<file path="config.mk">
export PLATFORM = asap7
export DESIGN_NAME = alu_operand_stage_flat
export DESIGN_NICKNAME = d
export VERILOG_FILES = /design/src/rtl/alu_operand_stage_if.sv /design/src/rtl/alu_operand_stage.sv /design/src/flat_wrapper.sv
export SDC_FILE = /design/constraint.sdc
export NUM_CORES = 1
export LEC_CHECK = 0
export BUFFER_PORTS_ARGS = -buffer_cell BUFx4_ASAP7_75t_R
export CAP_MARGIN = 20
export CORE_AREA = 1 1 18.5 15.2
export CORNER = BC
export CTS_BUF_LIST = BUFx16f_ASAP7_75t_R
export CTS_CLUSTER_SIZE = 40
export DETAILED_ROUTE_END_ITERATION = 8
export DIE_AREA = 0 0 19.5 16.2
export PLACE_DENSITY = 0.95
export SLEW_MARGIN = 5
export SYNTH_ARGS = -nofsm -noshare
export SYNTH_HDL_FRONTEND = slang
export SYNTH_SLANG_ARGS = --single-unit
</file>
<file path="constraint.sdc">
# times in ps, capacitances in fF
create_clock -name clk -period 620 [get_ports clk]
set_input_delay 62 -clock clk [delete_from_list [all_inputs] [get_ports clk]]
set_output_delay 62 -clock clk [all_outputs]
set_load 1 [all_outputs]
</file>
<file path="src/rtl/alu_operand_stage_if.sv">
// Bundle between decode, the execute-entry register and the ALU. The stage
// sits on the slave side; decode, forwarding sources and the ALU drive the
// master side.
interface alu_operand_stage_if #(
  parameter int XLEN     = 32,
  parameter int OP_WIDTH = 4,
  parameter int RA_WIDTH = 5
);
  // squash control
  logic                flush;

  // decoded instruction from decode
  logic                in_valid;
  logic                in_ready;
  logic [OP_WIDTH-1:0] in_alu_op;
  logic [RA_WIDTH-1:0] in_rs1;
  logic [RA_WIDTH-1:0] in_rs2;
  logic [XLEN-1:0]     in_rs1_data;
  logic [XLEN-1:0]     in_rs2_data;
  logic                in_uses_rs1;
  logic                in_uses_rs2;
  logic                in_a_sel;
  logic                in_b_sel;
  logic [XLEN-1:0]     in_pc;
  logic [XLEN-1:0]     in_imm;
  logic [RA_WIDTH-1:0] in_rd;
  logic                in_rd_we;
  logic                in_is_load;

  // forwarding sources
  logic [XLEN-1:0]     fwd_ex_data;
  logic [RA_WIDTH-1:0] fwd_mem_rd;
  logic                fwd_mem_we;
  logic [XLEN-1:0]     fwd_mem_data;

  // registered operands towards the ALU
  logic                out_valid;
  logic                out_ready;
  logic [OP_WIDTH-1:0] out_alu_op;
  logic [XLEN-1:0]     out_a;
  logic [XLEN-1:0]     out_b;
  logic [XLEN-1:0]     out_store_data;
  logic [XLEN-1:0]     out_pc;
  logic [RA_WIDTH-1:0] out_rd;
  logic                out_rd_we;
  logic                out_is_load;

  modport master (
    output flush,
    output in_valid, in_alu_op, in_rs1, in_rs2, in_rs1_data, in_rs2_data,
    output in_uses_rs1, in_uses_rs2, in_a_sel, in_b_sel, in_pc, in_imm,
    output in_rd, in_rd_we, in_is_load,
    output fwd_ex_data, fwd_mem_rd, fwd_mem_we, fwd_mem_data,
    output out_ready,
    input  in_ready,
    input  out_valid, out_alu_op, out_a, out_b, out_store_data,
    input  out_pc, out_rd, out_rd_we, out_is_load
  );

  modport slave (
    input  flush,
    input  in_valid, in_alu_op, in_rs1, in_rs2, in_rs1_data, in_rs2_data,
    input  in_uses_rs1, in_uses_rs2, in_a_sel, in_b_sel, in_pc, in_imm,
    input  in_rd, in_rd_we, in_is_load,
    input  fwd_ex_data, fwd_mem_rd, fwd_mem_we, fwd_mem_data,
    input  out_ready,
    output in_ready,
    output out_valid, out_alu_op, out_a, out_b, out_store_data,
    output out_pc, out_rd, out_rd_we, out_is_load
  );
endinterface

</file>
<file path="src/rtl/alu_operand_stage.sv">
// Execute-entry pipeline register for piRISC. Resolves both ALU operands with
// EX/MEM forwarding, stalls one cycle on a load-use dependency and presents
// registered a/b/opcode to the ALU under valid/ready.
module alu_operand_stage #(
  parameter int XLEN     = 32,
  parameter int OP_WIDTH = 4,
  parameter int RA_WIDTH = 5
) (
  input logic               clk,
  input logic               rst,
  alu_operand_stage_if.slave bus
);

  typedef struct packed {
    logic [OP_WIDTH-1:0] alu_op;
    logic [XLEN-1:0]     a;
    logic [XLEN-1:0]     b;
    logic [XLEN-1:0]     store_data;
    logic [XLEN-1:0]     pc;
    logic [RA_WIDTH-1:0] rd;
    logic                rd_we;
    logic                is_load;
  } payload_t;

  logic     out_valid_q, out_valid_d;
  payload_t payload_q, payload_d;

  logic            load_use;
  logic            xfer_in;
  logic            ex_fwd_ok;
  logic [XLEN-1:0] rs1_val;
  logic [XLEN-1:0] rs2_val;

  // x0 never forwards; the held (EX) instruction beats the MEM instruction
  // because it is the younger producer.
  function automatic logic [XLEN-1:0] resolve(
    input logic [RA_WIDTH-1:0] rs,
    input logic [XLEN-1:0]     rf_data,
    input logic                ex_ok,
    input logic [RA_WIDTH-1:0] ex_rd,
    input logic [XLEN-1:0]     ex_data,
    input logic                mem_we,
    input logic [RA_WIDTH-1:0] mem_rd,
    input logic [XLEN-1:0]     mem_data
  );
    if (rs == '0)                    return rf_data;
    else if (ex_ok && ex_rd == rs)   return ex_data;
    else if (mem_we && mem_rd == rs) return mem_data;
    return rf_data;
  endfunction

  // Hazard detection, handshake and operand resolution.
  always_comb begin
    // A held load has no result yet, so it cannot feed the EX forward path.
    ex_fwd_ok = out_valid_q && payload_q.rd_we && !payload_q.is_load;

    load_use = out_valid_q && payload_q.is_load && payload_q.rd_we &&
               (payload_q.rd != '0) && bus.in_valid &&
               ((bus.in_uses_rs1 && bus.in_rs1 == payload_q.rd) ||
                (bus.in_uses_rs2 && bus.in_rs2 == payload_q.rd));

    bus.in_ready = !bus.flush && !load_use && (!out_valid_q || bus.out_ready);
    xfer_in      = bus.in_valid && bus.in_ready;

    rs1_val = resolve(bus.in_rs1, bus.in_rs1_data, ex_fwd_ok, payload_q.rd,
                      bus.fwd_ex_data, bus.fwd_mem_we, bus.fwd_mem_rd,
                      bus.fwd_mem_data);
    rs2_val = resolve(bus.in_rs2, bus.in_rs2_data, ex_fwd_ok, payload_q.rd,
                      bus.fwd_ex_data, bus.fwd_mem_we, bus.fwd_mem_rd,
                      bus.fwd_mem_data);
  end

  // Next-state of the output register, highest-priority event first.
  always_comb begin
    // NOTE: every _d starts from its held value so no branch leaves it unassigned and infers a latch.
    out_valid_d = out_valid_q;
    payload_d   = payload_q;
    if (bus.flush) begin
      out_valid_d = 1'b0;
    end else if (xfer_in) begin
      out_valid_d          = 1'b1;
      payload_d.alu_op     = bus.in_alu_op;
      payload_d.a          = bus.in_a_sel ? bus.in_pc  : rs1_val;
      payload_d.b          = bus.in_b_sel ? bus.in_imm : rs2_val;
      payload_d.store_data = rs2_val;
      payload_d.pc         = bus.in_pc;
      payload_d.rd         = bus.in_rd;
      payload_d.rd_we      = bus.in_rd_we;
      payload_d.is_load    = bus.in_is_load;
    end else if (load_use && bus.out_ready) begin
      // Bubble: the load leaves, the dependent waits for its MEM forward.
      out_valid_d = 1'b0;
    end else if (bus.out_ready && !bus.in_valid) begin
      out_valid_d = 1'b0;
    end
  end

  // Output register; reset clears the ALU view immediately.
  always_ff @(posedge clk or posedge rst) begin
    if (rst) begin
      out_valid_q <= 1'b0;
      payload_q   <= '0;
    end else begin
      // NOTE: non-blocking so every flop samples pre-edge values regardless of statement order.
      out_valid_q <= out_valid_d;
      payload_q   <= payload_d;
    end
  end

  assign bus.out_valid      = out_valid_q;
  assign bus.out_alu_op     = payload_q.alu_op;
  assign bus.out_a          = payload_q.a;
  assign bus.out_b          = payload_q.b;
  assign bus.out_store_data = payload_q.store_data;
  assign bus.out_pc         = payload_q.pc;
  assign bus.out_rd         = payload_q.rd;
  assign bus.out_rd_we      = payload_q.rd_we;
  assign bus.out_is_load    = payload_q.is_load;

endmodule

</file>
<file path="src/flat_wrapper.sv">
// flat-port wrapper written by rule: the top's interface ports become plain ports
module alu_operand_stage_flat 
#(
  parameter int XLEN     = 32,
  parameter int OP_WIDTH = 4,
  parameter int RA_WIDTH = 5
)
  (clk, rst, bus_flush, bus_in_valid, bus_in_alu_op, bus_in_rs1, bus_in_rs2, bus_in_rs1_data, bus_in_rs2_data, bus_in_uses_rs1, bus_in_uses_rs2, bus_in_a_sel, bus_in_b_sel, bus_in_pc, bus_in_imm, bus_in_rd, bus_in_rd_we, bus_in_is_load, bus_fwd_ex_data, bus_fwd_mem_rd, bus_fwd_mem_we, bus_fwd_mem_data, bus_out_ready, bus_in_ready, bus_out_valid, bus_out_alu_op, bus_out_a, bus_out_b, bus_out_store_data, bus_out_pc, bus_out_rd, bus_out_rd_we, bus_out_is_load);
  alu_operand_stage_if #(.XLEN(XLEN), .OP_WIDTH(OP_WIDTH), .RA_WIDTH(RA_WIDTH)) bus_i ();
  input logic clk;
  input logic rst;
  input wire logic [$bits(bus_i.flush)-1:0] bus_flush;
  input wire logic [$bits(bus_i.in_valid)-1:0] bus_in_valid;
  input wire logic [$bits(bus_i.in_alu_op)-1:0] bus_in_alu_op;
  input wire logic [$bits(bus_i.in_rs1)-1:0] bus_in_rs1;
  input wire logic [$bits(bus_i.in_rs2)-1:0] bus_in_rs2;
  input wire logic [$bits(bus_i.in_rs1_data)-1:0] bus_in_rs1_data;
  input wire logic [$bits(bus_i.in_rs2_data)-1:0] bus_in_rs2_data;
  input wire logic [$bits(bus_i.in_uses_rs1)-1:0] bus_in_uses_rs1;
  input wire logic [$bits(bus_i.in_uses_rs2)-1:0] bus_in_uses_rs2;
  input wire logic [$bits(bus_i.in_a_sel)-1:0] bus_in_a_sel;
  input wire logic [$bits(bus_i.in_b_sel)-1:0] bus_in_b_sel;
  input wire logic [$bits(bus_i.in_pc)-1:0] bus_in_pc;
  input wire logic [$bits(bus_i.in_imm)-1:0] bus_in_imm;
  input wire logic [$bits(bus_i.in_rd)-1:0] bus_in_rd;
  input wire logic [$bits(bus_i.in_rd_we)-1:0] bus_in_rd_we;
  input wire logic [$bits(bus_i.in_is_load)-1:0] bus_in_is_load;
  input wire logic [$bits(bus_i.fwd_ex_data)-1:0] bus_fwd_ex_data;
  input wire logic [$bits(bus_i.fwd_mem_rd)-1:0] bus_fwd_mem_rd;
  input wire logic [$bits(bus_i.fwd_mem_we)-1:0] bus_fwd_mem_we;
  input wire logic [$bits(bus_i.fwd_mem_data)-1:0] bus_fwd_mem_data;
  input wire logic [$bits(bus_i.out_ready)-1:0] bus_out_ready;
  output wire logic [$bits(bus_i.in_ready)-1:0] bus_in_ready;
  output wire logic [$bits(bus_i.out_valid)-1:0] bus_out_valid;
  output wire logic [$bits(bus_i.out_alu_op)-1:0] bus_out_alu_op;
  output wire logic [$bits(bus_i.out_a)-1:0] bus_out_a;
  output wire logic [$bits(bus_i.out_b)-1:0] bus_out_b;
  output wire logic [$bits(bus_i.out_store_data)-1:0] bus_out_store_data;
  output wire logic [$bits(bus_i.out_pc)-1:0] bus_out_pc;
  output wire logic [$bits(bus_i.out_rd)-1:0] bus_out_rd;
  output wire logic [$bits(bus_i.out_rd_we)-1:0] bus_out_rd_we;
  output wire logic [$bits(bus_i.out_is_load)-1:0] bus_out_is_load;
  assign bus_i.flush = bus_flush;
  assign bus_i.in_valid = bus_in_valid;
  assign bus_i.in_alu_op = bus_in_alu_op;
  assign bus_i.in_rs1 = bus_in_rs1;
  assign bus_i.in_rs2 = bus_in_rs2;
  assign bus_i.in_rs1_data = bus_in_rs1_data;
  assign bus_i.in_rs2_data = bus_in_rs2_data;
  assign bus_i.in_uses_rs1 = bus_in_uses_rs1;
  assign bus_i.in_uses_rs2 = bus_in_uses_rs2;
  assign bus_i.in_a_sel = bus_in_a_sel;
  assign bus_i.in_b_sel = bus_in_b_sel;
  assign bus_i.in_pc = bus_in_pc;
  assign bus_i.in_imm = bus_in_imm;
  assign bus_i.in_rd = bus_in_rd;
  assign bus_i.in_rd_we = bus_in_rd_we;
  assign bus_i.in_is_load = bus_in_is_load;
  assign bus_i.fwd_ex_data = bus_fwd_ex_data;
  assign bus_i.fwd_mem_rd = bus_fwd_mem_rd;
  assign bus_i.fwd_mem_we = bus_fwd_mem_we;
  assign bus_i.fwd_mem_data = bus_fwd_mem_data;
  assign bus_i.out_ready = bus_out_ready;
  assign bus_in_ready = bus_i.in_ready;
  assign bus_out_valid = bus_i.out_valid;
  assign bus_out_alu_op = bus_i.out_alu_op;
  assign bus_out_a = bus_i.out_a;
  assign bus_out_b = bus_i.out_b;
  assign bus_out_store_data = bus_i.out_store_data;
  assign bus_out_pc = bus_i.out_pc;
  assign bus_out_rd = bus_i.out_rd;
  assign bus_out_rd_we = bus_i.out_rd_we;
  assign bus_out_is_load = bus_i.out_is_load;
  alu_operand_stage #(.XLEN(XLEN), .OP_WIDTH(OP_WIDTH), .RA_WIDTH(RA_WIDTH)) u_core (.clk(clk), .rst(rst), .bus(bus_i));
endmodule
</file>
<file path="asap7_excerpts/config.mk">
# Excerpt of asap7/config.mk
# A value set with ?= is a default, which the design's own settings replace.
export DONT_USE_CELLS          = *x1p*_ASAP7* *xp*_ASAP7*
export DONT_USE_CELLS          += SDF* ICG*
export IO_PLACER_H             ?= M4
export IO_PLACER_V             ?= M5
export PLACE_DENSITY ?= 0.60
export MIN_ROUTING_LAYER       ?= M2
export MIN_CLK_ROUTING_LAYER   ?= M4
export MAX_ROUTING_LAYER       ?= M7
</file>
<file path="asap7_excerpts/tech.lef">
# Excerpt of asap7/lef/asap7_tech_1x_201209.lef
LAYER M1
  TYPE ROUTING ;
  DIRECTION VERTICAL ;
  PITCH 0.036 ;
  WIDTH 0.018 ;
END M1
LAYER M2
  TYPE ROUTING ;
  DIRECTION HORIZONTAL ;
  WIDTH 0.018 ;
  PITCH 0.045 0.036 ;
END M2
LAYER M3
  TYPE ROUTING ;
  DIRECTION VERTICAL ;
  PITCH 0.036 ;
  WIDTH 0.018 ;
END M3
LAYER M4
  TYPE ROUTING ;
  DIRECTION HORIZONTAL ;
  PITCH 0.048 ;
  WIDTH 0.024 ;
END M4
LAYER M5
  TYPE ROUTING ;
  DIRECTION VERTICAL ;
  PITCH 0.048 ;
  WIDTH 0.024 ;
END M5
LAYER M6
  TYPE ROUTING ;
  DIRECTION HORIZONTAL ;
  PITCH 0.064 ;
  WIDTH 0.032 ;
END M6
LAYER M7
  TYPE ROUTING ;
  DIRECTION VERTICAL ;
  PITCH 0.064 ;
  WIDTH 0.032 ;
  TYPE ROUTING ;
  DIRECTION VERTICAL ;
END M7
# Excerpt of asap7/lef/asap7sc7p5t_28_R_1x_220121a.lef
SITE asap7sc7p5t
  CLASS CORE ;
  SIZE 0.054 BY 0.270 ;
END asap7sc7p5t
</file>
<file path="asap7_excerpts/setRC.tcl">
# Excerpt of asap7/setRC.tcl
# Resistance in kohm and capacitance in fF, per um of wire. Final timing uses extracted values instead.
set_layer_rc -layer M2 -resistance 4.62311E-02 -capacitance 1.84542E-01
set_layer_rc -layer M3 -resistance 3.63251E-02 -capacitance 1.53955E-01
set_layer_rc -layer M4 -resistance 2.03083E-02 -capacitance 1.89434E-01
set_layer_rc -layer M5 -resistance 1.93005E-02 -capacitance 1.71593E-01
set_layer_rc -layer M6 -resistance 1.18619E-02 -capacitance 1.76146E-01
set_layer_rc -layer M7 -resistance 1.25311E-02 -capacitance 1.47030E-01
set_wire_rc -signal -resistance 3.23151E-02 -capacitance 1.73323E-01
set_wire_rc -clock -resistance 5.13971E-02 -capacitance 1.44549E-01
</file>
<file path="asap7_excerpts/cells.lib">
/* An excerpt, not the whole library; the values are those that the flow read. Cells: for some kinds
   of gate, the type with the most instances after synthesis of the first run. Some cells of the
   worst setup path after layout of the first run are included. Delay tables are given for some arcs
   of that path, cut to the rows and columns near its slews and loads. Where several tables fit an
   arc's edges, the slowest sets its delay; tables that set no delay on this path are left out. The
   other tables are samples, cut to their first index points. Units and nominal conditions, the same
   in each file, are given once. Everything else is left out. */
/* asap7/lib/NLDM/asap7sc7p5t_AO_RVT_FF_nldm_211120.lib.gz */
library (asap7sc7p5t_AO_RVT_FF_nldm_211120) {
  delay_model : table_lookup;
  capacitive_load_unit (1,ff);
  leakage_power_unit : "1pW";
  time_unit : "1ps";
  voltage_unit : "1V";
  nom_temperature : 0;
  nom_voltage : 0.77;
  operating_conditions (PVT_0P77V_0C) {
    process : 1;
    temperature : 0;
    voltage : 0.77;
  }
  lu_table_template (delay_template_7x7_x1) {
    variable_1 : input_net_transition;
    variable_2 : total_output_net_capacitance;
  }
  cell (AO21x2_ASAP7_75t_R) {
    area : 0.10206;
    pin (Y) {
      direction : output;
      function : "(A1 * A2) + (B)";
      timing () {
        related_pin : "A1";
        timing_sense : positive_unate;
        timing_type : combinational;
        cell_rise (delay_template_7x7_x1) {
          index_1 ("10, 20");
          index_2 ("46.08, 92.16");
          values ( \
            "76.4934, 137.245", \
            "78.2067, 138.956" \
          );
        }
      }
    }
    pin (A1) {
      direction : input;
      capacitance : 0.619635;
    }
    pin (A2) {
      direction : input;
      capacitance : 0.635558;
    }
    pin (B) {
      direction : input;
      capacitance : 0.635811;
    }
  }
}
/* asap7/lib/NLDM/asap7sc7p5t_INVBUF_RVT_FF_nldm_220122.lib.gz */
library (asap7sc7p5t_INVBUF_RVT_FF_nldm_211120) {
  cell (INVx1_ASAP7_75t_R) {
    area : 0.04374;
    leakage_power () {
      value : 32.6162;
    }
    pin (Y) {
      direction : output;
      function : "!A";
    }
    pin (A) {
      direction : input;
      capacitance : 0.683716;
    }
  }
}
/* asap7/lib/NLDM/asap7sc7p5t_OA_RVT_FF_nldm_211120.lib.gz */
library (asap7sc7p5t_OA_RVT_FF_nldm_211120) {
  lu_table_template (delay_template_7x7_x1) {
    variable_1 : input_net_transition;
    variable_2 : total_output_net_capacitance;
  }
  cell (OA21x2_ASAP7_75t_R) {
    area : 0.10206;
    leakage_power () {
      value : 118.393;
    }
    pin (Y) {
      direction : output;
      function : "(A1 * B) + (A2 * B)";
      timing () {
        related_pin : "B";
        timing_sense : positive_unate;
        timing_type : combinational;
        when : "(A1 * !A2)";
        cell_rise (delay_template_7x7_x1) {
          index_1 ("5, 10, 20");
          index_2 ("1.44, 2.88");
          values ( \
            "16.2206, 18.7715", \
            "17.1387, 19.688", \
            "18.9316, 21.4773" \
          );
        }
      }
    }
    pin (A1) {
      direction : input;
      capacitance : 0.618357;
    }
    pin (A2) {
      direction : input;
      capacitance : 0.64849;
    }
    pin (B) {
      direction : input;
      capacitance : 0.636321;
    }
  }
}
/* asap7/lib/NLDM/asap7sc7p5t_SIMPLE_RVT_FF_nldm_211120.lib.gz */
library (asap7sc7p5t_SIMPLE_RVT_FF_nldm_250407) {
  lu_table_template (delay_template_7x7) {
    variable_1 : input_net_transition;
    variable_2 : total_output_net_capacitance;
  }
  cell (AND5x2_ASAP7_75t_R) {
    area : 0.2916;
    pin (Y) {
      direction : output;
      function : "(A * B * C * D * E)";
      timing () {
        related_pin : "D";
        timing_sense : positive_unate;
        timing_type : combinational;
        cell_rise (delay_template_7x7) {
          index_1 ("5, 10");
          index_2 ("23.04, 46.08");
          values ( \
            "60.9425, 91.6865", \
            "61.9749, 92.7058" \
          );
        }
      }
    }
    pin (A) {
      direction : input;
      capacitance : 1.08663;
    }
    pin (B) {
      direction : input;
      capacitance : 1.0386;
    }
    pin (C) {
      direction : input;
      capacitance : 1.07039;
    }
    pin (D) {
      direction : input;
      capacitance : 1.03709;
    }
    pin (E) {
      direction : input;
      capacitance : 1.02537;
    }
  }
  cell (OR2x2_ASAP7_75t_R) {
    area : 0.08748;
    pin (Y) {
      direction : output;
      function : "(A) + (B)";
      timing () {
        related_pin : "B";
        timing_sense : positive_unate;
        timing_type : combinational;
        cell_rise (delay_template_7x7) {
          index_1 ("80, 160, 320");
          index_2 ("1.44, 2.88, 5.76");
          values ( \
            "26.7702, 29.2902, 33.576", \
            "33.2783, 36.071, 40.5396", \
            "41.3801, 44.5787, 49.4787" \
          );
        }
      }
    }
    pin (A) {
      direction : input;
      capacitance : 0.574119;
    }
    pin (B) {
      direction : input;
      capacitance : 0.572042;
    }
  }
  cell (XOR2x2_ASAP7_75t_R) {
    area : 0.16038;
    pin (Y) {
      direction : output;
      function : "(A * !B) + (!A * B)";
      timing () {
        related_pin : "A";
        timing_sense : non_unate;
        timing_type : combinational;
        cell_rise (delay_template_7x7) {
          index_1 ("40, 80, 160");
          index_2 ("1.44, 2.88");
          values ( \
            "31.3886, 34.001", \
            "37.0121, 39.6316", \
            "45.4209, 48.0438" \
          );
        }
      }
    }
    pin (A) {
      direction : input;
      capacitance : 0.995826;
    }
    pin (B) {
      direction : input;
      capacitance : 1.08174;
    }
  }
}
/* asap7/lib/NLDM/asap7sc7p5t_SEQ_RVT_FF_nldm_220123.lib */
library (asap7sc7p5t_SEQ_RVT_FF_nldm_220123) {
  lu_table_template (delay_template_7x7) {
    variable_1 : input_net_transition;
    variable_2 : total_output_net_capacitance;
  }
  power_lut_template (passive_power_template_7x1) {
    variable_1 : input_transition_time;
  }
  cell (DFFASRHQNx1_ASAP7_75t_R) {
    area : 0.37908;
    leakage_power () {
      value : 190.671;
    }
    pin (QN) {
      direction : output;
      function : "IQN";
      timing () {
        related_pin : "CLK";
        timing_sense : non_unate;
        timing_type : rising_edge;
        cell_fall (delay_template_7x7) {
          index_1 ("10, 20, 40");
          index_2 ("5.76, 11.52");
          values ( \
            "57.9249, 73.4601", \
            "60.73, 76.2625", \
            "64.8754, 80.4174" \
          );
        }
      }
    }
    pin (CLK) {
      direction : input;
      capacitance : 0.503152;
      internal_power () {
        when : "(!D * !RESETN * !SETN * !QN)";
        rise_power (passive_power_template_7x1) {
          index_1 ("5, 10");
          values ( \
            "0.3345, 0.32966" \
          );
        }
      }
    }
    pin (D) {
      direction : input;
      capacitance : 0.623429;
    }
    pin (RESETN) {
      direction : input;
      capacitance : 0.802909;
    }
    pin (SETN) {
      direction : input;
      capacitance : 1.16446;
    }
    ff (IQN,IQNN) {
      clear : "!SETN";
      clocked_on : "CLK";
      next_state : "!D";
      preset : "!RESETN";
    }
  }
}
</file>
Yosys cells after proc, flatten, opt, wreduce, memory -nomap -nowiden. Cells that the tools add are included.

Bits in registers: 140. Output and inout bits: 141.

Eq/ne operators: 6. Mux-type cells: 20. Bitwise gates (word level): 1. Reductions and logical operators: 30.

Operator list (count): two-way mux 32 bit (10); == test 5 bit (6); logical AND 1 bit (18); zero test 5 bit (2); two-way mux 1 bit (10); zero test 1 bit (5); nonzero test 5 bit (1); nonzero test 4 bit (1); logical OR 1 bit (2); AND reduction 2 bit (1); inverter 1 bit (1).

Logic depth before layout (Yosys ltp). Gate-level depths: netlist of the first run.

Depth in word-level cells: 11. Mapped depth: 10. Mapped depth without buffers: 6.

Worst setup path before layout of the first run. Ideal clock, no wire load.

Path kind: input port to flip-flop. Start: input port bus_in_rs1[2]. End: register u_core.payload_q, in the netlist u_core.bus.out_a[0]. Library setup time: 5.3 ps. Arrival time: 253.2 ps. Slack: 361.4 ps. Cell stages on the path: 10. Path buffers: 4. Cell sequence: BUFx6f -> XOR2x1 -> OR4x1 -> OR3x1 -> BUFx6f -> OR3x1 -> BUFx6f -> BUFx12f -> OA221x2 -> OA22x2.

Longest elaborated chain between the ends: 9.

Ends and longest elaborated chain: start, declared (RTL line flat_wrapper.sv:15) `input wire logic [$bits(bus_i.in_rs1)-1:0] bus_in_rs1;`; branches (longest 9 deep; another with two-way mux 32 bit); end signal, assigned (RTL line alu_operand_stage.sv:106) `payload_q <= payload_d;`; end, declared (RTL line alu_operand_stage.sv:26) `payload_t payload_q, payload_d;`.

Parallel ways; which one is timed is not known. A chain may end at the register's enable or synchronous reset.

Final worst setup path of the first run.
Start: register u_core.payload_q, in the netlist u_core.bus.out_rd[2]. End: register u_core.payload_q, in the netlist u_core.bus.out_pc[19].

Longest elaborated chain between the ends: 9.

Ends and longest elaborated chain: == test 5 bit (tied with other cells) (RTL line alu_operand_stage.sv:59) `((bus.in_uses_rs1 && bus.in_rs1 == payload_q.rd) ||`; logical AND 1 bit, on equally long branches (RTL line alu_operand_stage.sv:59, alu_operand_stage.sv:57, alu_operand_stage.sv:60); logical OR 1 bit or logical AND 1 bit (tied branches) (RTL line alu_operand_stage.sv:59, alu_operand_stage.sv:58); logical AND 1 bit (*) (RTL line alu_operand_stage.sv:58) `(payload_q.rd != '0) && bus.in_valid &&`; zero test 1 bit (*) (RTL line alu_operand_stage.sv:62) `bus.in_ready = !bus.flush && !load_use && (!out_valid_q || bus.out_ready);`; logical AND 1 bit (*) (2 in a row) (RTL line alu_operand_stage.sv:62); logical AND 1 bit (*) (RTL line alu_operand_stage.sv:63) `xfer_in = bus.in_valid && bus.in_ready;`; AND reduction 2 bit (no source line) (*).

Mark *: on every way between the ends. The rest lies on a longest branch, timed or not.

The excerpt's cells in the synthesized netlist of the first run.
Instances and area: INVx1 (count 242, area of all instances 10.585 sq um); DFFASRHQNx1 (count 140, area of all instances 53.071 sq um); OA21x2 (count 75, area of all instances 7.654 sq um); OR2x2 (count 41, area of all instances 3.587 sq um); XOR2x2 (count 12, area of all instances 1.925 sq um); AND5x2 (count 1, area of all instances 0.292 sq um); other types (31) (count 491, area of all instances 57.883 sq um); all cells (count 1002, area of all instances 134.996 sq um).

Worst setup path after layout of the first run, arc by arc. With extracted wires. A load is pins plus wire; the timer also models wire resistance, so a delay can differ from the table's value at that load.

Path kind: flip-flop to flip-flop. Clock arrival at the launching flip-flop: 48.9 ps.

Arcs: DFFASRHQNx1 (pins CLK to QN, edges rise to fall, input wire delay 0.0 ps, slew at the input 10.1 ps, fanout 6, load capacitance 6.68 fF, cell delay 60.2 ps, arrival at the output 109.1 ps); XOR2x2 (pins A to Y, edges fall to rise, input wire delay 0.6 ps, slew at the input 46.4 ps, fanout 1, load capacitance 1.09 fF, cell delay 31.6 ps, arrival at the output 141.3 ps); AND5x2 (pins D to Y, edges rise to rise, input wire delay 0.1 ps, slew at the input 8.4 ps, fanout 35, load capacitance 27.39 fF, cell delay 60.9 ps, arrival at the output 202.3 ps); AO22x2 (pins A2 to Y, edges rise to rise, input wire delay 1.7 ps, slew at the input 97.0 ps, fanout 3, load capacitance 2.67 fF, cell delay 35.4 ps, arrival at the output 239.4 ps); AO21x2 (pins A1 to Y, edges rise to rise, input wire delay 0.1 ps, slew at the input 14.6 ps, fanout 76, load capacitance 60.10 fF, cell delay 71.0 ps, arrival at the output 310.6 ps); OR2x2 (pins B to Y, edges rise to rise, input wire delay 50.7 ps, slew at the input 251.6 ps, fanout 1, load capacitance 0.96 fF, cell delay 36.9 ps, arrival at the output 398.2 ps); OA21x2 (pins B to Y, edges rise to rise, input wire delay 0.1 ps, slew at the input 12.3 ps, fanout 1, load capacitance 0.69 fF, cell delay 16.2 ps, arrival at the output 414.5 ps).

Arrival time: 414.6 ps. Data required time: 654.9 ps. Slack: 240.4 ps.

==> metrics, run 1 <==
fin. max-slew vios=0; Yosys reg bits=140; Mapped Cells=1002; Seq pwr share=0.335; internal power=0.0008727 W; crit path capture type=flop; crit path to=u_core.bus.out_pc[19]; TNS Setup=0 ps; FF-to-FF path depth=6; Wirelength per Cell=2.567 µm; CTS H-tree depth=4; share of cells above drive strength 1=0.4272; HP Class=primary input to flop; CP Cell Sequence=XOR2x2 -> AND5x2 -> AO22x2 -> AO21x2 -> OR2x2 -> OA21x2; clock latency on the worst-skew pair=50 ps; outcome=complete, no violations; CTS tree=done; Slew Limit Headroom=0.2136; crit path DAT=415 ps; height of the die=16.20 µm; RSZ-0062 raised after global routing=no; clk buf depth=2; DRT Pass-1 Iters=4; row count=52; post_cts resized=0; FMAX=2634 MHz; Worst-path clk slew=10 ps; crit path from=u_core.bus.out_rd[2]; area leader, netlist=DFFASRHQNx1; DP HPWL=3.091 mm; Post-Layout Cell Count=1574; clock power share=0.345; Max FO, Critical Path=76; Detailed Route Iter0 Violations=448; vias per std cell=7.555; post-route ant nets=0; end of the worst register-to-register path=u_core.bus.out_pc[19]; combinational power share=0.319; Core Region=244.9 µm²; most area-consuming cells after synthesis=DFFASRHQNx1 (39%), INVx1 (7.8%), AO221x1 (6.9%); total number of vias=11890; routability cong.=0.6400; hold_buf cts=0; clk sinks=140; Critical-path top delay cell=AO21x2; Post-Place Worst Slack=226.5 ps; Pwr Density=6813 nW/µm²; DP Cell Count=1541; warnings from Yosys=1; CTS buffer count=17; die area=315.9 µm²; FF-to-FF Start=u_core.bus.out_rd[2]; multi-input logic area=63.47 µm²; first-pass GRT wire length=6.022 mm; leak pwr=97.69 nW; required time of the worst setup path=655 ps; register area=53.07 µm²; vias in the first global route=11070; pin count of the biggest net entering global routing=77; Ports=369; synthesized cell area=135.0 µm²; Synth async-reset ratio=1.000; number of post-CTS setup repair buffers=0; total gr overflow=0; GRT Total Usage=0.1515; Crit Path Class=flop to flop; slowest stage delay, CP=71 ps; number of port buffers=368; total wire length=4.041 mm; synth unique cells=37; DRC violations left=0; max-cap viol count=0; die extent in x=19.50 µm; Final period util=0.6123; Hold Fails Final Rpt=0; Slew @ Worst Pin=251.6 ps; # nets final=1685; Setup Skew=7.354 ps; synthesized area per cell=0.1347 µm²; most frequent cell after synthesis=INVx1; r2r setup slk=240 ps; final worst slack=240.4 ps; Filler cells=1048; post-layout min period=379.6 ps; P&R area growth vs syn=35.34%; # diodes=0; initial cell density of the core=0.5513; ys flop type=DFFASRHQNx1; VDD IR-drop max=0.003639 V; Worst setup SP type=flop; Yosys top cell area share=0.3931; post-route cell area=182.7 µm²; setup violators final=0; dpl cell area=175.9 µm²; switching share of power=0.2988; Final Util=0.7461; Seq/Total Area, Yosys=0.3931; Clock Tree Root=BUFx16f; commonest cells in the synthesized netlist=INVx1 (242), DFFASRHQNx1 (140), OA21x2 (75); P_sw=0.0003719 W
## worst min path at each step
| stage | to | cells after the start | startpoint | slack, ps |
|---|---|---|---|---|
| final | u_core.bus.out_rd_we | 2 | bus_in_rd_we | 34 |
| after detailed placement | u_core.bus.out_store_data[13] | 1 | u_core.bus.out_store_data[13] | 38 |
| after global placement | u_core.bus.out_store_data[8] | 1 | u_core.bus.out_store_data[8] | 38 |
| after global routing | u_core.bus.out_rd_we | 2 | bus_in_rd_we | 32 |
| after CTS | u_core.bus.out_rd_we | 2 | bus_in_rd_we | 34 |
| after floorplan | u_core.bus.out_store_data[0] | 1 | u_core.bus.out_store_data[0] | 37 |
## power groups by stage
stage | clock [W] | sequential (W) | combinational [W]
6_report | 0.000430 | 0.000417 | 0.000398
5_1_grt | 0.000442 | 0.000420 | 0.000412
4_1_cts | 0.000430 | 0.000417 | 0.000395
3_5_place_dp | 0 | 0.000422 | 0.000393
3_3_place_gp | 0 | 0.000420 | 0.000387
2_1_floorplan | 0 | 0.000418 | 0.000210
## cells in the final DEF, fill, tap and decap left out, types with 12 or more instances in the layout
cell type / Yosys / routed
OA21x2: 75 / 75
AO21x1: 66 / 65
BUFx4: 0 / 368
INVx1: 242 / 244
AND3x1: 66 / 66
OAI21x1: 33 / 33
DFFASRHQNx1: 140 / 140
AOI22x1: 33 / 33
BUFx16f: 0 / 18
OR2x2: 41 / 41
TIEHIx1: 1 / 140
AO221x1: 64 / 64
OA221x2: 24 / 24
OA22x2: 33 / 33
XOR2x2: 12 / 12
AOI21x1: 34 / 34
## sequential cells by signal, indices dropped and copies added (netlist names)
| name | count |
|---|---|
| u_core.bus.out_store_data | 32 |
| u_core.bus.out_alu_op | 4 |
| u_core.bus.out_is_load | 1 |
| u_core.bus.out_b | 32 |
| u_core.bus.out_valid | 1 |
| u_core.bus.out_rd | 5 |
| u_core.bus.out_a | 32 |
| u_core.bus.out_pc | 32 |
| u_core.bus.out_rd_we | 1 |
## stage by stage
step,hold WS (ps),total power [W]
6_report,34.44,0.001245
5_1_grt,31.89,0.001274
4_1_cts,34.30,0.001242
3_5_place_dp,38.30,0.0008152
3_3_place_gp,37.98,0.0008071
2_1_floorplan,36.89,0.0006279
## cell families (layout without fill, tap and decap cells)
group / Yosys count / count (layout) / share of synthesized area
AO/OA/AOI/OAI: 373 / 373 / 0.3493
XOR/XNOR: 21 / 21 / 0.02506
buffers and inverters: 327 / 656 / 0.1365
flip-flops: 140 / 140 / 0.3931
other: 1 / 140 / 0.0003240
AND/OR/NAND/NOR: 140 / 140 / 0.09569
## critical path: cells and delay by family (launching register included)
kind | cells | cell delay (ps)
xor gates and xnor gates | 1 | 32
AOI/OAI and AO/OA | 3 | 123
DFF | 1 | 60
and+or+nand+nor | 2 | 98
## layout make-up
| cell class | count | share of cell area |
|---|---|---|
| clock buffers | 17 | 0.02985 |
| clock inverters | 15 | 0.005746 |
| inverters | 242 | 0.05810 |
| multi-input cells | 534 | 0.3474 |
| flip-flops and latches | 140 | 0.2905 |
| well taps | 104 | 0.01660 |
| tie cells | 140 | 0.03352 |
| repair buffers | 382 | 0.2183 |
## layer usage
metal / share of wire / vias up / global-route usage / routed length (µm)
M3: 0.42 / 1332 / 0.2623 / 1707
M7: 0 / - / 0 / 0
M2: 0.31 / 6104 / 0.3403 / 1246
M4: 0.19 / 259 / 0.08135 / 775
M1: - / 4194 / - / -
M6: 0 / 0 / 0 / 0
M5: 0.077 / 2 / 0.07288 / 311
(Power assumes the default switching activity.)
==> run 2, diff against run 1 <==
CORE_AREA = 1 1 19.2 15.8   (was 1 1 18.5 15.2)
DIE_AREA = 0 0 20.2 16.8   (was 0 0 19.5 16.2)
PLACE_DENSITY = 0.91   (was 0.95)
clock period = 360 ps   (was 620 ps; I/O delays follow)
==> metrics, run 2 (same netlist as run 1, synthesis figures left out) <==
required time of the worst setup path=391 ps (-264 ps); Pwr Density=11710 nW/µm² (+72%); GRT Total Usage=0.1424 (-0.009138); total gr overflow=0 (unchanged); Wirelength per Cell=2.574 µm (+0.28%); RSZ-0062 raised after global routing=no; first-pass GRT wire length=6.071 mm (+0.81%); CTS H-tree depth=4 (unchanged); HP Class=primary input to asynchronous set/reset pin; Worst setup SP type=flop; crit path DAT=327 ps (-87 ps); outcome=complete, no violations; Slew Limit Headroom=0.4591 (+0.2455); DP HPWL=3.186 mm (+3.1%); number of port buffers=368 (unchanged); setup violators final=0 (unchanged); commonest non-fill, non-tap cell in the layout=BUFx4; clock latency on the worst-skew pair=47 ps (-2 ps); multi-input logic area=63.47 µm² (unchanged); post_cts resized=0 (unchanged); DP Cell Count=1552 (+0.71%); # diodes=0 (unchanged); number of post-CTS setup repair buffers=0 (unchanged); Setup Skew=4.928 ps (-2.426 ps); max-cap viol count=0 (unchanged); hold_buf cts=0 (unchanged); Hold Fails Final Rpt=0 (unchanged); final worst slack=63.11 ps (-177.3 ps); DRT Pass-1 Iters=6 (+2); Filler cells=1287 (+23%); die area=339.4 µm² (+7.4%); Ports=369 (unchanged); total number of vias=11850 (-0.38%); Crit Path Class=flop to flop; Post-Place Worst Slack=73.37 ps (-153.2 ps); # nets final=1692 (+0.42%); FF-to-FF path depth=6 (unchanged); register area=53.07 µm² (unchanged); Worst-path clk slew=13 ps (+2 ps); Max FO, Critical Path=32 (-58%); CTS tree=done; height of the die=16.80 µm (+3.7%); total wire length=4.078 mm (+0.92%); Final Util=0.6930 (-0.05311); Detailed Route Iter0 Violations=405 (-9.6%); VDD IR-drop max=0.005985 V (+64%); routability cong.=0.6075 (-5.1%); Clock Tree Root=BUFx16f; pin count of the biggest net entering global routing=75 (-2.6%); TNS Setup=0 ps (unchanged); clk sinks=140 (unchanged); clk buf depth=2 (unchanged); die extent in x=20.20 µm (+3.6%); Hold Worst Slack=5.459 ps (-28.98 ps); share of cells above drive strength 1=0.4302 (+0.003006); P&R area growth vs syn=35.79%; vias in the first global route=10950 (-1.1%); most frequent cells in the layout=BUFx4 (368), INVx1 (243), DFFASRHQNx1 (140), TIEHIx1 (140), OA21x2 (75); Post-Layout Cell Count=1584 (+0.64%); row count=54 (+3.8%); post-layout min period=296.9 ps (-82.72 ps); CTS buffer count=17 (unchanged); leak pwr=98.06 nW (+0.38%); Core Region=264.5 µm² (+8.0%); vias per std cell=7.479 (-1.0%); crit path capture type=flop; Slew @ Worst Pin=173.1 ps (-78.56 ps); DRC violations left=0 (unchanged); FMAX=3368 MHz (+28%); fin. max-slew vios=0 (unchanged); Final period util=0.8247 (+0.2124); initial cell density of the core=0.5103 (-0.04096); post-route ant nets=0 (unchanged)
-- run 2: final timing paths --
path / from / endpoint / slack [ps]
setup reg to reg: u_core.bus.out_rd_we / u_core.bus.out_b[19] / 63
hold / removal: rst / u_core.bus.out_pc[19] / 5
min in group clk: bus_in_is_load / u_core.bus.out_is_load / 9
hold reg to reg: u_core.bus.out_store_data[6] / u_core.bus.out_store_data[6] / 38
setup / recovery: u_core.bus.out_rd_we / u_core.bus.out_b[19] / 63
max in group asynchronous: rst / u_core.bus.out_a[31] / 285
-- run 2: area by class of cell --
type | count | area share
inverter | 242 | 0.05790
multi-input combinational | 534 | 0.3462
tie | 140 | 0.03340
clock buffer | 17 | 0.02975
clock inverter | 14 | 0.006363
timing repair buffer | 389 | 0.2197
tap | 108 | 0.01718
sequential | 140 | 0.2895
-- run 2: stage by stage --
stage	power, W	area [µm²]
detailed placement	0.001402	176.4
floorplan	0.001081	141.1
global placement	0.001393	176.4
finish	0.002147	183.3
global route	0.002199	183.3
CTS	0.002146	183.0
-- run 2: power by group --
group	internal [W]	total, W	switching, W
registers	0.000650	0.000717	0.0000673
clock network	0.000452	0.000748	0.000296
logic	0.000400	0.000681	0.000281
total	0.00150	0.00215	0.000644
-- run 2: per-layer routing --
layer,up-vias,global-route usage,routed length [µm]
M1,4207,-,-
M2,6215,0.3336,1387
M3,1183,0.2386,1694
M4,237,0.07564,694
M5,4,0.06493,301
M6,0,0,0
M7,-,0,0
-- run 2: critical path, cell delays in order (launching register included) --
cell         delay [ps]
DFFASRHQNx1          47
INVx1                15
AND3x1               55
NAND2x1              76
AO21x1               38
AO221x1              24
AOI22x1              12
==> run 3, diff against run 2 <==
clock period = 310 ps   (was 360 ps; I/O delays follow)
==> metrics, run 3 (same netlist as run 1, synthesis figures left out) <==
fin. max-slew vios=0 (unchanged); number of post-CTS setup repair buffers=0 (unchanged); clk buf depth=2 (unchanged); crit path capture type=flop; # nets final=1694 (+0.12%); Hold Worst Slack=4.362 ps (-1.097 ps); required time of the worst setup path=346 ps (-45 ps); pin count of the biggest net entering global routing=65 (-13%); commonest non-fill, non-tap cell in the layout=BUFx4; vias per std cell=7.432 (-0.62%); P_sw=0.0007340 W (+14%); Ports=369 (unchanged); first-pass GRT wire length=5.995 mm (-1.3%); GRT Total Usage=0.1413 (-0.001071); # diodes=0 (unchanged); Hold Fails Final Rpt=0 (unchanged); CTS H-tree depth=4 (unchanged); Slew Limit Headroom=0.5196 (+0.06051); Post-Place Worst Slack=29.08 ps (-44.29 ps); max-cap viol count=0 (unchanged); Crit Path Class=flop to flop; clock latency on the worst-skew pair=48 ps (about the same); row count=54 (unchanged); outcome=complete, no violations; P&R area growth vs syn=35.45%; total wire length=4.018 mm (-1.5%); hold_sp=bus_in_is_load; crit path DAT=337 ps (+9 ps); leak pwr=97.37 nW (-0.70%); VDD IR-drop max=0.006637 V (+11%); WHS Path Cells=2; switching share of power=0.2969 (-0.003254); DRT Pass-1 Iters=4 (-2); share of cells above drive strength 1=0.4320 (+0.001740); Detailed Route Iter0 Violations=452 (+12%); FF-to-FF path depth=7 (+1); FMAX=3324 MHz (-1.3%); RSZ-0062 raised after global routing=no; die area=339.4 µm² (unchanged); Worst-path clk slew=10 ps (-2 ps); most frequent cells in the layout=BUFx4 (368), INVx1 (241), DFFASRHQNx1 (140), TIEHIx1 (140), OA21x2 (75); Seq pwr share=0.336 (+0.002); end of the worst register-to-register path=u_core.bus.out_store_data[27]; HP Class=primary input to flop; setup violators final=0 (unchanged); Slew @ Worst Pin=153.7 ps (-19.36 ps); hold_buf cts=0 (unchanged); clock power share=0.345 (-0.004); internal power=0.001738 W (+16%); Wirelength per Cell=2.535 µm (-1.5%); Worst setup SP type=flop; DRC violations left=0 (unchanged); CTS tree=done; Max FO, Critical Path=56 (+75%); Final period util=0.9705 (+0.1458); total number of vias=11780 (-0.56%); die extent in x=20.20 µm (unchanged); Core Region=264.5 µm² (unchanged); height of the die=16.80 µm (unchanged); clk sinks=140 (unchanged); r2r setup slk=9 ps (-54 ps); routability cong.=0.6107 (+0.53%); final worst slack=9.136 ps (-53.98 ps); vias in the first global route=10750 (-1.8%); initial cell density of the core=0.5103 (unchanged); post_cts resized=0 (unchanged); post-route ant nets=0 (unchanged); Pwr Density=13520 nW/µm² (+15%); TNS Setup=0 ps (unchanged); total gr overflow=0 (unchanged); number of port buffers=368 (unchanged); Clock Tree Root=BUFx16f; post-layout min period=300.9 ps (+3.977 ps); Worst Hold End=u_core.bus.out_is_load; DP HPWL=3.141 mm (-1.4%); Setup Skew=5.709 ps (+0.7810 ps); FF-to-FF Start=u_core.bus.out_rd[2]; combinational power share=0.319 (+0.002); CTS buffer count=17 (unchanged)
==> run 3: cell types whose count changed in the layout (fill, tap and decap cells not counted) <==
| cell | change |
|---|---|
| INVx5 | -3 |
| BUFx3 | +7 |
| INVx4 | -2 |
| INVx2 | +3 |
| INVx1 | -2 |
| BUFx16f | -1 |
| INVx3 | +3 |
| BUFx6f | -4 |
==> run 3: worst max-delay path, stage by stage, from the launching register on <==
cell and delay [ps]:
DFFASRHQNx1 58, XOR2x2 31, AND5x2 39, AO22x2 26, AO21x2 27, BUFx6f 33, AO221x1 33, OAI21x1 9
==> run 3: worst max-delay path by stage <==
stage | start | endpoint | depth (start not counted)
after CTS | u_core.bus.out_rd[4] | bus_in_ready | 7
final | u_core.bus.out_rd[2] | u_core.bus.out_store_data[27] | 7
after global routing | u_core.bus.out_rd[4] | u_core.bus.out_store_data[27] | 7
after global placement | u_core.bus.out_rd[4] | u_core.bus.out_store_data[22] | 7
after detailed placement | u_core.bus.out_rd[4] | u_core.bus.out_store_data[21] | 7
after floorplan | rst | u_core.bus.out_a[0] | 1
==> run 3: per-layer routing <==
layer	part of all wire	GRT usage	routed length (µm)
M7	0	0	0
M4	0.18	0.07070	709
M5	0.069	0.05804	276
M2	0.34	0.3369	1356
M6	0	0	0
M3	0.42	0.2401	1676
==> run 3: through the flow <==
step                area (µm²)  total power [W]    util  cells
floorplan                141.1         0.001256       -   1141
global placement         176.4         0.001616  0.6668   1555
detailed placement       176.4         0.001627  0.6668   1555
CTS                      182.8         0.002475  0.6912   1585
global route             182.8         0.002536  0.6912   1585
finish                   182.8         0.002472  0.6912   1585
==> run 3: cell type report <==
type                    count  area (µm²)
fillers                  1265       81.69
inverters                 242       10.61
multi-input cells         534       63.47
flip-flops and latches    140       53.07
repair buffers            391       39.98
clock inverters            13      0.9914
clock buffers              17       5.453
tie cells                 140       6.124
well taps                 108       3.149
==> run 3: power groups by stage <==
stage          registers, W  logic (W)  clock network [W]
2_1_floorplan      0.000835   0.000420                  0
3_3_place_gp       0.000839   0.000778                  0
3_5_place_dp       0.000841   0.000786                  0
4_1_cts            0.000831   0.000788           0.000856
5_1_grt            0.000836   0.000820           0.000879
6_report           0.000832   0.000788           0.000853
